File: src/rtl/uart_rx_monitor_pkg.sv
// Shared definitions for the UART receive monitor.
//   rx_state_e      : receive FSM state encoding
//   CMD_*           : ESC-prefixed control byte values understood by the decoder
package uart_rx_monitor_pkg;

  typedef enum logic [2:0] {
    ST_IDLE,
    ST_START,
    ST_DATA,
    ST_STOP,
    ST_BRK_WAIT
  } rx_state_e;

  localparam logic [7:0] CMD_ESC     = 8'h1B;
  localparam logic [7:0] CMD_DBG_EN  = 8'h11;
  localparam logic [7:0] CMD_DBG_DIS = 8'h12;
  localparam logic [7:0] CMD_SIM_END = 8'h04;

endpackage

File: src/rtl/uart_rx_monitor_if.sv
// Byte stream handshake between the UART monitor and its consumer.
//   RX_DATA  : head byte of the receive FIFO
//   RX_VALID : FIFO non-empty
//   RX_READY : consumer pops the head when high together with RX_VALID
// master = the monitor (producer), slave = the logger/checker (consumer).
interface uart_rx_monitor_if;
  logic [7:0] RX_DATA;
  logic       RX_VALID;
  logic       RX_READY;

  modport master (output RX_DATA, output RX_VALID, input RX_READY);
  modport slave  (input RX_DATA, input RX_VALID, output RX_READY);
endinterface

File: src/rtl/uart_rx_monitor_fifo.sv
// Synchronous first-word-fall-through byte FIFO with occupancy and overrun.
//   clk, rst_n : clock, async active-low reset
//   push       : write request, push_data the byte to store
//   pop_req    : consumer ready; a pop happens when valid && pop_req
//   rdata      : head byte (mem[rd_ptr]), valid : count != 0
//   count      : occupancy 0..DEPTH
//   overrun    : single-cycle pulse when a push is rejected (FIFO full, no pop)
module uart_rx_monitor_fifo #(
  parameter int DEPTH = 8,
  parameter int AW    = 3
) (
  input  logic          clk,
  input  logic          rst_n,
  input  logic          push,
  input  logic [7:0]    push_data,
  input  logic          pop_req,
  output logic [7:0]    rdata,
  output logic          valid,
  output logic [AW:0]   count,
  output logic          overrun
);

  localparam logic [AW:0] DEPTH_C = (AW+1)'(DEPTH);

  logic [7:0]    mem_q [DEPTH];
  logic [AW-1:0] wr_ptr_q, wr_ptr_d;
  logic [AW-1:0] rd_ptr_q, rd_ptr_d;
  logic [AW:0]   count_q, count_d;
  logic          pop, push_ok;

  always_comb begin
    pop      = (count_q != '0) && pop_req;
    // A pop in the same cycle frees a slot, so a full FIFO still accepts.
    push_ok  = push && ((count_q < DEPTH_C) || pop);
    wr_ptr_d = push_ok ? wr_ptr_q + 1'b1 : wr_ptr_q;
    rd_ptr_d = pop ? rd_ptr_q + 1'b1 : rd_ptr_q;
    count_d  = count_q + {{AW{1'b0}}, push_ok} - {{AW{1'b0}}, pop};
  end

  always_ff @(posedge clk or negedge rst_n) begin
    if (!rst_n) begin
      wr_ptr_q <= '0;
      rd_ptr_q <= '0;
      count_q  <= '0;
    end else begin
      wr_ptr_q <= wr_ptr_d;
      rd_ptr_q <= rd_ptr_d;
      count_q  <= count_d;
    end
  end

  // NOTE: storage is deliberately not reset; count/pointers alone define
  // which entries are meaningful, and an unreset array maps to plain RAM.
  always_ff @(posedge clk) begin
    if (push_ok) mem_q[wr_ptr_q] <= push_data;
  end

  assign rdata   = mem_q[rd_ptr_q];
  assign valid   = (count_q != '0);
  assign count   = count_q;
  assign overrun = push && !push_ok;

endmodule

File: src/rtl/uart_rx_monitor.sv
// UART 8N1 receive monitor for the MCU stdout line.
//   CLK, RESETn          : clock, async active-low reset
//   RXD                  : serial input, idle high, asynchronous to CLK
//   rx_if (master)       : RX_DATA / RX_VALID / RX_READY byte stream out of the FIFO
//   FIFO_COUNT           : FIFO occupancy
//   OVERRUN, FRAME_ERR   : sticky error flags, cleared by CLR_ERR (set wins)
//   DEBUG_TESTER_ENABLE  : ESC 0x11 sets, ESC 0x12 clears
//   SIMULATIONEND        : ESC 0x04 sets, only reset clears
// Bytes are sampled mid-bit with a down counter; completed bytes pass through
// an ESC command decoder and ordinary bytes are pushed into the FIFO.
module uart_rx_monitor
  import uart_rx_monitor_pkg::*;
#(
  parameter int BAUD_DIV   = 16,
  parameter int FIFO_DEPTH = 8,
  parameter int FIFO_AW    = 3
) (
  input  logic               CLK,
  input  logic               RESETn,
  input  logic               RXD,
  uart_rx_monitor_if.master  rx_if,
  output logic [FIFO_AW:0]   FIFO_COUNT,
  output logic               OVERRUN,
  output logic               FRAME_ERR,
  input  logic               CLR_ERR,
  output logic               DEBUG_TESTER_ENABLE,
  output logic               SIMULATIONEND
);

  localparam int              CW      = $clog2(BAUD_DIV);
  localparam logic [CW-1:0]   HALF_M1 = CW'(BAUD_DIV/2 - 1);
  localparam logic [CW-1:0]   FULL_M1 = CW'(BAUD_DIV - 1);

  // Two-flop synchroniser; reset high so an idle line sees no false start.
  logic rxd_meta_q, rxd_s_q;

  always_ff @(posedge CLK or negedge RESETn) begin
    if (!RESETn) begin
      rxd_meta_q <= 1'b1;
      rxd_s_q    <= 1'b1;
    end else begin
      rxd_meta_q <= RXD;
      rxd_s_q    <= rxd_meta_q;
    end
  end

  // ---------------- receive FSM ----------------
  rx_state_e     state_q, state_d;
  logic [CW-1:0] cnt_q, cnt_d;
  logic [2:0]    bit_q, bit_d;
  logic [7:0]    shift_q, shift_d;
  logic          expiry;
  logic          byte_done, frame_err_set;

  assign expiry = (cnt_q == '0);

  // NOTE: sequential state uses non-blocking assignments only, so every
  // flop samples the values present before the edge.
  always_ff @(posedge CLK or negedge RESETn) begin
    if (!RESETn) begin
      state_q <= ST_IDLE;
      cnt_q   <= '0;
      bit_q   <= '0;
      shift_q <= '0;
    end else begin
      state_q <= state_d;
      cnt_q   <= cnt_d;
      bit_q   <= bit_d;
      shift_q <= shift_d;
    end
  end

  // NOTE: every signal gets a default before the case so no latch is inferred.
  always_comb begin
    state_d = state_q;
    cnt_d   = cnt_q - CW'(1);
    bit_d   = bit_q;
    shift_d = shift_q;
    case (state_q)
      ST_IDLE: begin
        cnt_d = cnt_q;
        if (!rxd_s_q) begin
          state_d = ST_START;
          cnt_d   = HALF_M1;   // first sample lands mid start bit
        end
      end
      ST_START: if (expiry) begin
        cnt_d = FULL_M1;
        if (rxd_s_q) state_d = ST_IDLE;   // glitch, not a start bit
        else begin
          state_d = ST_DATA;
          bit_d   = '0;
        end
      end
      ST_DATA: if (expiry) begin
        cnt_d   = FULL_M1;
        shift_d = {rxd_s_q, shift_q[7:1]};   // LSB first
        bit_d   = bit_q + 3'd1;
        if (bit_q == 3'd7) state_d = ST_STOP;
      end
      ST_STOP: if (expiry) begin
        cnt_d   = FULL_M1;
        state_d = rxd_s_q ? ST_IDLE : ST_BRK_WAIT;
      end
      ST_BRK_WAIT: begin
        cnt_d = cnt_q;
        if (rxd_s_q) state_d = ST_IDLE;
      end
      default: state_d = ST_IDLE;
    endcase
  end

  always_comb begin
    byte_done     = (state_q == ST_STOP) && expiry &&  rxd_s_q;
    frame_err_set = (state_q == ST_STOP) && expiry && !rxd_s_q;
  end

  // ---------------- command decoder ----------------
  logic esc_q, esc_d, dbg_q, dbg_d, sim_q, sim_d;
  logic push;

  always_comb begin
    esc_d = esc_q;
    dbg_d = dbg_q;
    sim_d = sim_q;
    push  = 1'b0;
    if (byte_done) begin
      if (!esc_q) begin
        if (shift_q == CMD_ESC) esc_d = 1'b1;
        else                    push  = 1'b1;
      end else begin
        esc_d = 1'b0;
        case (shift_q)
          CMD_DBG_EN:  dbg_d = 1'b1;
          CMD_DBG_DIS: dbg_d = 1'b0;
          CMD_SIM_END: sim_d = 1'b1;
          default:     push  = 1'b1;   // includes ESC ESC -> literal 0x1B
        endcase
      end
    end
  end

  // ---------------- FIFO and sticky errors ----------------
  logic fifo_overrun;
  logic ovr_q, ovr_d, ferr_q, ferr_d;

  uart_rx_monitor_fifo #(.DEPTH(FIFO_DEPTH), .AW(FIFO_AW)) u_fifo (
    .clk       (CLK),
    .rst_n     (RESETn),
    .push      (push),
    .push_data (shift_q),
    .pop_req   (rx_if.RX_READY),
    .rdata     (rx_if.RX_DATA),
    .valid     (rx_if.RX_VALID),
    .count     (FIFO_COUNT),
    .overrun   (fifo_overrun)
  );

  always_comb begin
    ovr_d  = (ovr_q  && !CLR_ERR) || fifo_overrun;
    ferr_d = (ferr_q && !CLR_ERR) || frame_err_set;
  end

  always_ff @(posedge CLK or negedge RESETn) begin
    if (!RESETn) begin
      esc_q  <= 1'b0;
      dbg_q  <= 1'b0;
      sim_q  <= 1'b0;
      ovr_q  <= 1'b0;
      ferr_q <= 1'b0;
    end else begin
      esc_q  <= esc_d;
      dbg_q  <= dbg_d;
      sim_q  <= sim_d;
      ovr_q  <= ovr_d;
      ferr_q <= ferr_d;
    end
  end

  assign OVERRUN             = ovr_q;
  assign FRAME_ERR           = ferr_q;
  assign DEBUG_TESTER_ENABLE = dbg_q;
  assign SIMULATIONEND       = sim_q;

endmodule

File: src/flat_wrapper.sv
// flat-port wrapper written by rule: the top's interface ports become plain ports
module uart_rx_monitor_flat import uart_rx_monitor_pkg::*;
#(
  parameter int BAUD_DIV   = 16,
  parameter int FIFO_DEPTH = 8,
  parameter int FIFO_AW    = 3
)
  (CLK, RESETn, RXD, FIFO_COUNT, OVERRUN, FRAME_ERR, CLR_ERR, DEBUG_TESTER_ENABLE, SIMULATIONEND, rx_if_RX_DATA, rx_if_RX_VALID, rx_if_RX_READY);
  uart_rx_monitor_if rx_if_i ();
  input  logic CLK;
  input  logic RESETn;
  input  logic RXD;
  output logic [FIFO_AW:0] FIFO_COUNT;
  output logic OVERRUN;
  output logic FRAME_ERR;
  input  logic CLR_ERR;
  output logic DEBUG_TESTER_ENABLE;
  output logic SIMULATIONEND;
  output wire logic [$bits(rx_if_i.RX_DATA)-1:0] rx_if_RX_DATA;
  output wire logic [$bits(rx_if_i.RX_VALID)-1:0] rx_if_RX_VALID;
  input wire logic [$bits(rx_if_i.RX_READY)-1:0] rx_if_RX_READY;
  assign rx_if_RX_DATA = rx_if_i.RX_DATA;
  assign rx_if_RX_VALID = rx_if_i.RX_VALID;
  assign rx_if_i.RX_READY = rx_if_RX_READY;
  uart_rx_monitor #(.BAUD_DIV(BAUD_DIV), .FIFO_DEPTH(FIFO_DEPTH), .FIFO_AW(FIFO_AW)) u_core (.CLK(CLK), .RESETn(RESETn), .RXD(RXD), .rx_if(rx_if_i), .FIFO_COUNT(FIFO_COUNT), .OVERRUN(OVERRUN), .FRAME_ERR(FRAME_ERR), .CLR_ERR(CLR_ERR), .DEBUG_TESTER_ENABLE(DEBUG_TESTER_ENABLE), .SIMULATIONEND(SIMULATIONEND));
endmodule
File: config.mk
export PLATFORM = ihp-sg13g2
export DESIGN_NAME = uart_rx_monitor_flat
export DESIGN_NICKNAME = d
export VERILOG_FILES = /design/src/rtl/uart_rx_monitor_pkg.sv /design/src/rtl/uart_rx_monitor_if.sv /design/src/rtl/uart_rx_monitor_fifo.sv /design/src/rtl/uart_rx_monitor.sv /design/src/flat_wrapper.sv
export SDC_FILE = /design/constraint.sdc
export NUM_CORES = 1
export LEC_CHECK = 0
export CORE_MARGIN = 25
export CORE_UTILIZATION = 32
export DETAILED_ROUTE_END_ITERATION = 12
export DONT_BUFFER_PORTS = 1
export SLEW_MARGIN = 0
export SYNTH_ARGS = -nofsm -noshare
export SYNTH_HDL_FRONTEND = slang
export SYNTH_SLANG_ARGS = --single-unit
File: constraint.sdc
create_clock -name CLK -period 1.9 [get_ports CLK]
set_clock_uncertainty 0.05 [all_clocks]
set_input_delay 0.285 -clock CLK [delete_from_list [all_inputs] [get_ports CLK]]
set_output_delay 0.285 -clock CLK [all_outputs]
set_load 0.01 [all_outputs]
# ---- Word level (Yosys, flattened, before mapping)
# Memories as Yosys holds them, arrays and structs flattened.
# Index checks and enable logic that the tools add are counted.
dict set report totals {
  ram_bits 64
  mem_count 1
  regBits 35
  out_inout_bits 17
}
# memory depth width read_ports rd_ports_with_merged_regs wr line
set mem_list {}
lappend mem_list {u_core.u_fifo.mem_q 8 8 1 0 1 uart_rx_monitor_fifo.sv:25} ;# logic [7:0] mem_q [DEPTH];
dict set report op_classes {
  reduce_logical 27
  bitwise_logic 1
  eq_ne 16
  muxes 25
  addsub 6
  magnitude_cmp 1
}
# operator count
set ops {}
lappend ops {{2-to-1 mux 3 bit} 10}
lappend ops {{equality test 8 x 5 -> 1 bit (second input constant)} 3}
lappend ops {{case mux 3 bit (5 select lines)} 1}
lappend ops {{case mux 4 bit (3 select lines)} 1}
lappend ops {{!= test 2 x 1 -> 1 bit (second input constant)} 5}
lappend ops {{adder 3 x 1 -> 3 bit (second input constant)} 3}
lappend ops {{equality test 8 x 3 -> 1 bit (second input constant)} 1}
lappend ops {{logical AND 1 bit} 8}
lappend ops {{2-to-1 mux 1 bit} 8}
lappend ops {{2-to-1 mux 4 bit} 2}
lappend ops {{equality test 3 x 2 -> 1 bit (second input constant)} 2}
lappend ops {{equality test 3 bit (second input constant)} 2}
lappend ops {{case mux 3 bit (2 select lines)} 1}
lappend ops {{AND reduction 3 bit} 2}
lappend ops {{AND reduction 6 bit} 1}
lappend ops {{OR reduction 3 bit} 2}
lappend ops {{adder 4 x 1 -> 4 bit} 1}
lappend ops {{zero test 4 bit} 1}
lappend ops {{less-than comparator 4 bit (second input constant)} 1}
lappend ops {{!= test 2 bit (second input constant)} 2}
lappend ops {{AND reduction 2 bit} 2}
lappend ops {{AND reduction 4 bit} 1}
lappend ops {{nonzero test 2 bit} 2}
lappend ops {{nonzero test 4 bit} 1}
lappend ops {{9 further kinds} 13}

# ---- Depth between registers and ports, before layout
# Gate-level depths: netlist of the first run.
dict set report depth {
  depth_word 9
  ltp_mapped 10
  depth_no_buf 6
}

# ---- Cells and area by module
# A second synthesis of the first run with hierarchy kept.
dict set report hier_totals {
  cells_unflattened 351
  hier_area_um2 8407.8
}
# mod n_inst seq_area_each_um2 area_per_inst_um2 cells_per_inst
set by_module_without_submodules {}
lappend by_module_without_submodules {uart_rx_monitor_fifo 1 3625.2 6178.0 227}
lappend by_module_without_submodules {uart_rx_monitor 1 1224.7 2229.9 124}

# ---- Least setup slack after synthesis of the first run
# No wires, ideal clock.
dict set report synth_path {
  kind {register to register}
  start {reg u_core.cnt_q[0]}
  end {mem u_core.u_fifo.mem_q[2][1]}
  t_arrival_ns 1.494
  n_path_buf 4
  setup_time_ns 0.122
  path_stages_with_launch 11
  slack_ns 0.233
  path_cell_list {dfrbpq_1 buf_16 nor4_2 nand4_1 a21o_1 buf_4 or2_1 buf_8 nor4_2 buf_8 mux2_1}
}
dict set report synth_via {
  elab_chain_len 7
}
# element line
set synth_rtl {}
lappend synth_rtl {{from (decl)} uart_rx_monitor.sv:49} ;# logic [CW-1:0] cnt_q, cnt_d;
lappend synth_rtl {{from (signal assigned)} uart_rx_monitor.sv:67} ;# cnt_q <= cnt_d;
lappend synth_rtl {{zero test 4 bit} uart_rx_monitor.sv:55} ;# assign expiry = (cnt_q == '0);
lappend synth_rtl {{logical AND 1 bit (2 in series)} uart_rx_monitor.sv:114} ;# byte_done = (state_q == ST_STOP) && expiry && rxd_s_q;
lappend synth_rtl {{2-to-1 mux 1 bit} uart_rx_monitor.sv:127} ;# if (byte_done) begin
lappend synth_rtl {{logical AND 1 bit} uart_rx_monitor_fifo.sv:34} ;# push_ok = push && ((count_q < DEPTH_C) || pop);
lappend synth_rtl {{2-to-1 mux 1 bit} uart_rx_monitor_fifo.sv:55} ;# if (push_ok) mem_q[wr_ptr_q] <= push_data;
lappend synth_rtl {{2-to-1 mux 1 bit (not written as such)} uart_rx_monitor_fifo.sv:55}
lappend synth_rtl {{to (decl)} uart_rx_monitor_fifo.sv:25}
# Every way passes these cells.

# ---- Worst setup path after layout of the first run
dict set report layout_path {
  start {reg u_core.cnt_q[0]}
  end {mem u_core.u_fifo.mem_q[6][0]}
}
# The elaborated chain is that of the path after synthesis.

==> results of run 1 <==
-- cell families (layout without fill, tap and decap cells) --
logic type,after synthesis,after routing,share of synthesized area
xor+xnor,8,8,0.0133
flops,99,99,0.554
other cells,1,64,0.000829
simple gates,80,80,0.0926
compound gates,31,31,0.0338
mux,102,102,0.248
buf+inv,46,67,0.0582
-- state kept, by name, summed over array words and instances (netlist names) --
register	cells
u_core.DEBUG_TESTER_ENABLE	1
u_core.FRAME_ERR	1
u_core.OVERRUN	1
u_core.SIMULATIONEND	1
u_core.bit_q	3
u_core.cnt_q	4
u_core.esc_q	1
u_core.rxd_meta_q	1
u_core.rxd_s_q	1
u_core.shift_q	8
u_core.state_q	3
u_core.u_fifo.count	4
u_core.u_fifo.mem_q	64
u_core.u_fifo.rd_ptr_q	3
u_core.u_fifo.wr_ptr_q	3
-- placed cells by master, fill, tap and decap left out, drive strengths merged, types with 8 or more instances in the layout --
cell type,count
nand2,11
dfrbpq,99
mux2,86
buf,44
tiehi,64
nor2,16
inv,22
o21ai,19
mux4,16
nor2b,9
nor4,8
-- critical path, cell delays in order, from the launching register on --
cell	delay, ns
dfrbpq_1	0.23
nor4_2	0.17
nand4_1	0.20
a21o_1	0.23
or2_1	0.22
nor4_2	0.15
buf_2	0.21
mux2_1	0.19
-- cells in the mapped netlist, drive strengths merged --
library cell / number / area share
mux2: 86 / 0.18
or3: 1 / 0.0017
a22oi: 2 / 0.0025
nand2b: 7 / 0.0072
nand3b: 2 / 0.0029
nand2: 11 / 0.0091
nand4: 5 / 0.0062
dlygate4sd2: 1 / 0.0017
xor2: 2 / 0.0033
a21o: 3 / 0.0043
mux4: 16 / 0.070
and4: 2 / 0.0033
nor4: 8 / 0.019
and2: 6 / 0.0062
or2: 1 / 0.0010
xnor2: 6 / 0.0099
o21ai: 19 / 0.020
a21oi: 7 / 0.0072
buf: 36 / 0.051
nor2b: 9 / 0.0093
inv: 9 / 0.0056
dfrbpq: 99 / 0.55
nand3: 5 / 0.0052
tiehi: 1 / 0.00083
nor3: 7 / 0.0081
nor2: 16 / 0.014
-- power groups by stage --
stage          Sequential [mW]  Clock (mW)  Combinational (mW)
2_1_floorplan             3.13           0               0.899
3_3_place_gp              3.24           0               0.863
3_5_place_dp              3.25           0               0.874
4_1_cts                   3.22        1.94               0.877
5_1_grt                   3.24        2.02               0.935
6_report                  3.21        1.91               0.875
-- how the worst min path moves through the flow --
stage,from,end,slack [ns],cells past startpoint
3_3_place_gp,u_core.rxd_meta_q,u_core.rxd_s_q,0.14,0
3_5_place_dp,u_core.rxd_meta_q,u_core.rxd_s_q,0.15,0
2_1_floorplan,u_core.rxd_meta_q,u_core.rxd_s_q,0.13,0
6_report,CLR_ERR,u_core.FRAME_ERR,0.03,1
5_1_grt,CLR_ERR,u_core.FRAME_ERR,0.03,1
4_1_cts,CLR_ERR,u_core.FRAME_ERR,0.01,1
-- area by class of cell --
| class | instances | area (sq um) | share of cell area |
|---|---|---|---|
| sequential | 99 | 4850 | 0.494 |
| multi-input combinational | 221 | 3390 | 0.346 |
| clock buffer | 17 | 749 | 0.0763 |
| tie | 64 | 464 | 0.0473 |
| timing repair buffer | 28 | 240 | 0.0244 |
| clock inverter | 13 | 70.8 | 0.00721 |
| inverter | 9 | 49.0 | 0.00499 |
-- through the flow --
stage          cells  power, mW  worst slack [ns]  area [sq um]   util
2_1_floorplan    430       4.03             0.233          9220      -
3_3_place_gp     420       4.11             0.162          8970  0.335
3_5_place_dp     420       4.12             0.102          8970  0.335
4_1_cts          451       6.04            0.0861          9810  0.366
5_1_grt          451       6.20           0.00177          9820  0.367
6_report         451       6.00             0.133          9820  0.367
-- routing by layer --
layer	routed length (microns)	track usage	vias up
Metal2	7090	0.0985	1256
Metal4	320	0.00172	0
Metal5	0	0	-
Metal1	-	-	1493
Metal3	6020	0.0669	39
-- timing repair --
item	4_1_cts	5_1_grt
setup endpoints to repair	0	2
resized for setup	0	2
hold endpoints to repair	1	0
hold buffers	1	0
==> metrics, run 1 <==
Int Power=4.88 mW; WL final=13400 microns; Worst setup endpoint=u_core.u_fifo.mem_q[6][0]; Total GRT Usage=0.0409; switch share=0.186; CTS sink cnt=99; Warnings, synthesis=1; combinational share of power=0.146; final setup fails=0; CTS tree=done; RR Startpoint=u_core.cnt_q[0]; Max VDD drop=0.00419 V; switching power=1.11 mW; Synth cell types=33; Hold Crit Class=in -> reg; slew at the pin with the worst max-slew slack=0.323 ns; max-fanout violation count=1; Hold Worst Slack=0.0291 ns; Pleak=1120 nW; Seq/Total Area, Yosys=0.554; die height=215 microns; worst rel slew slack=0.871; max-cap violations=0; Clock Tree Root=buf_8; I/O pin cnt=22; CP Capture Type=register; core area=26800 sq um; Worst R2R Setup Slack=0.13 ns; initial core utilization=0.327; Mean Syn Cell Area=23.9 sq um; critical path class=reg -> reg; CP Launch Point=u_core.cnt_q[0]; largest net degree at the start of global routing=36; total negative slack=0 ns; setup bufs post-CTS=0; post-layout minimum cycle time=1.77 ns; violated checks=max-fanout violations; # port buffers=0; final hold vios=0; htree depth=4; max-slew violations=0; fin crit share=0.930; initial antenna violation count=0; total CTS buffers=17; gr ovfl total=0; Pre-antenna DRT Iters=4; Seq pwr share=0.536; share of cells above drive strength 1=0.0798; number of synthesized register bits=99; reg2reg end=u_core.u_fifo.mem_q[6][0]; R2R depth=7; CP Data Arrival Time=1.89 ns; critical path data required time=2.02 ns; worst skew pair latency=0.30 ns; die width=215 microns; Final #Nets=445; wire per inst=29.8 microns; n_diodes=0; via count=2788; Clk network pwr share=0.318; Detail Route Antenna Nets=0; post-synthesis cell count=367; DRT iter0 DRCs=126; number of core rows=43; crit path launch type=register; clk slew on worst S/H paths=0.03 ns; first-pass GRT wire length=21100 microns; Area Growth Syn to Fin=12.1%; full die area=46400 sq um; RSZ-0062 raised after global routing=no; tap cells=0; Pwr Density=611 nW/um^2; Max Buffers Root-to-Sink=2; vias per cell=6.18; post-synthesis cell area=8760 sq um; Filler cells=1596; Fmax=566 MHz; dpl hpwl=9580 microns; CP Max Fanout=8; status=finished, violations left; vias in the first global route=3016; DRC viols=0; RePlAce Congestion=0.459
No activity file was read; power rests on OpenSTA's default activity.
==> run 2, diff against run 1 <==
--- a/config.mk
+++ b/config.mk
@@ -5,6 +5,7 @@
 export SDC_FILE = /design/constraint.sdc
 export NUM_CORES = 1
 export LEC_CHECK = 0
+export ABC_AREA = 1
 export CORE_MARGIN = 25
 export CORE_UTILIZATION = 32
 export DETAILED_ROUTE_END_ITERATION = 12
==> metrics, run 2 <==
die height=211 microns (-2.3%); CP Data Arrival Time=1.39 ns (-0.50 ns); most common library cells after synthesis=99 x dfrbpq_1, 99 x nand2_1, 98 x o21ai_1; Hold Crit Class=in -> async; clk slew on worst S/H paths=0.03 ns (about the same); DRT iter0 DRCs=196 (+56%); Seq pwr share=0.540 (+0.004); via count=3486 (+25%); Largest register FFs=64 (unchanged); Total GRT Usage=0.0428 (+0.00193); WL final=13600 microns (+1.5%); number of synthesized register bits=99 (unchanged); Mean Syn Cell Area=16.9 sq um (-29%); critical path class=reg -> out; final setup margin=0.179 ns (+0.0464 ns); die width=211 microns (-2.3%); ys flop type=dfrbpq_1; post-synthesis cell area=8250 sq um (-5.8%); max-fanout violation count=1 (unchanged); number of core rows=42 (-2.3%); htree depth=4 (unchanged); post-layout minimum cycle time=1.72 ns (-0.0464 ns); core area=25400 sq um (-5.2%); max-cap violations=0 (unchanged); CP max stage cell=dfrbpq_1; share of Yosys cell area claimed by the top area cell type=0.588 (+0.0341); dpl cell area=8790 sq um (-2.0%); dpl hpwl=10400 microns (+8.8%); Pwr Density=609 nW/um^2 (-0.40%); Biggest register=u_core.u_fifo.mem_q; grt peak-use layer=Metal2; CP cell instances=nand2_1 -> inv_1 -> buf_2 -> a21o_1 -> a221oi_1 -> a21oi_1; Seq/Total Area, Yosys=0.588 (+0.0341); CTS tree=done; critical path data required time=1.56 ns (-0.46 ns); crit path launch type=register; Clock Tree Root=buf_8; final instance area=9620 sq um (-2.0%); RSZ-0062 raised after global routing=no; switch share=0.215 (+0.0296); dominant cell type by area after synthesis=dfrbpq_1; vias in the first global route=3536 (+17%); Int Power=4.59 mW (-5.9%); worst rel slew slack=0.893 (+0.0216); full die area=44300 sq um (-4.5%); Final #Nets=595 (+34%); initial antenna violation count=0 (unchanged); grt Metal2 use=0.0962 (-0.00221); DRC viols=0 (unchanged); share of cells above drive strength 1=0.0466 (-0.0332); CTS sink cnt=99 (unchanged); slew at the pin with the worst max-slew slack=0.269 ns (-0.0542 ns); CP Capture Type=output port; CP max stage delay=0.26 ns (+0.03 ns); fin crit share=0.906 (-0.0244); switching power=1.26 mW (+13%); largest registers=u_core.u_fifo.mem_q x64, u_core.shift_q x8; CP Max Fanout=8 (unchanged); n_diodes=0 (unchanged); combinational share of power=0.136 (-0.010); Area Growth Syn to Fin=16.6%; total negative slack=0 ns (unchanged); top cells by area, synth=dfrbpq_1 59%, o21ai_1 11%, nand2_1 8.7%; Detail Route Antenna Nets=0 (unchanged); # port buffers=0 (unchanged); largest net degree at the start of global routing=36 (unchanged); Warnings, synthesis=1 (unchanged); setup bufs post-CTS=0 (unchanged); first-pass GRT wire length=21900 microns (+4.0%); Clk network pwr share=0.324 (+0.006); RePlAce Congestion=0.496 (+8.1%); violated checks=max-fanout violations; Post-Place Worst Slack=0.278 ns (+0.175 ns); final hold vios=0 (unchanged); GR Layer Usage Metal4=0 (-0.00172); max-slew violations=0 (unchanged); tap cells=0 (unchanged); final setup fails=0 (unchanged); wire per inst=22.7 microns (-24%); Fmax=581 MHz (+2.7%); worst skew pair latency=0.30 ns (about the same); Hold Worst Slack=0.0350 ns (+0.00596 ns); Max Buffers Root-to-Sink=2 (unchanged); vias per cell=5.80 (-6.2%); gr ovfl total=0 (unchanged); Design Power=5.86 mW (-2.4%); most frequent cells in the layout=99 x nand2_1, 99 x dfrbpq_1, 98 x o21ai_1; I/O pin cnt=22 (unchanged); Metal3 Use GR=0.0769 (+0.00991); Max VDD drop=0.0131 V (+210%); status=finished, violations left; Synth cell types=26 (-21%); initial core utilization=0.325 (-0.00216); Pre-antenna DRT Iters=4 (unchanged); post-synthesis cell count=489 (+33%); total CTS buffers=17 (unchanged); Pleak=1030 nW (-8.5%)
## run 2: cell types whose count changed in the layout (fill, tap and decap cells not counted), moves of 10 or more
cell      before  now
mux4_1        16    0
inv_1         22   62
nand2_1       11   99
o21ai_1       19   98
mux2_1        86    8
a221oi_1       0   10
buf_1         18   36
## run 2: power by group through the flow
stage,Combinational [mW],Sequential [mW],Clock [mW]
after floorplan,0.599,3.15,0
after global placement,0.772,3.18,0
after detailed placement,0.800,3.19,0
after CTS,0.803,3.16,1.94
after global routing,0.901,3.18,2.01
final,0.796,3.16,1.90
## run 2: final timing paths
check | start | to | slack, ns | depth (start not counted)
min | RESETn | u_core.OVERRUN | 0.04 | 0
min in group CLK | CLR_ERR | u_core.OVERRUN | 0.07 | 2
max in group asynchronous | RESETn | u_core.u_fifo.rd_ptr_q[0] | 1.73 | 0
min reg2reg | u_core.rxd_meta_q | u_core.rxd_s_q | 0.14 | 0
max reg2reg | u_core.state_q[0] | u_core.u_fifo.mem_q[0][7] | 0.27 | 11
max | u_core.u_fifo.rd_ptr_q[0] | rx_if_RX_DATA[3] | 0.18 | 6
## run 2: cell type report
cell class	count	area, sq um
clock buffers	17	749
multi-input cells	321	2940
inverters	49	267
flip-flops and latches	99	4850
fillers	1593	15800
tie cells	64	464
clock inverters	13	70.8
repair buffers	38	287
## run 2: metrics by stage
step,util,cells
final,0.379,601
after global routing,0.379,601
after global placement,0.346,570
after floorplan,-,552
after detailed placement,0.346,570
after CTS,0.379,601
## run 2: critical path: cells and delay by family, from the launching register on
kind	cells	cell delay [ns]
flip-flops	1	0.26
AO/OA/AOI/OAI	3	0.33
AND/OR/NAND/NOR	1	0.15
buffers and inverters	2	0.35
## run 2: cells by family after synthesis
| logic type | share of synthesized area |
|---|---|
| xor+xnor | 0.0123 |
| simple gates | 0.162 |
| compound gates | 0.164 |
| other cells | 0.000880 |
| buf+inv | 0.0556 |
| mux | 0.0176 |
| flops | 0.588 |
## run 2: layer usage
metal	routed length, microns	part of all wire
Metal2	6710	0.49
Metal3	6590	0.48
Metal4	339	0.025
Metal5	0	0
## run 2: repair_timing
item | 4_1_cts | 5_1_grt
hold buffers | 1 | 0
endpoints found under the setup margin | 0 | 2
hold endpoints to repair | 1 | 0
gates resized for setup | 0 | 1
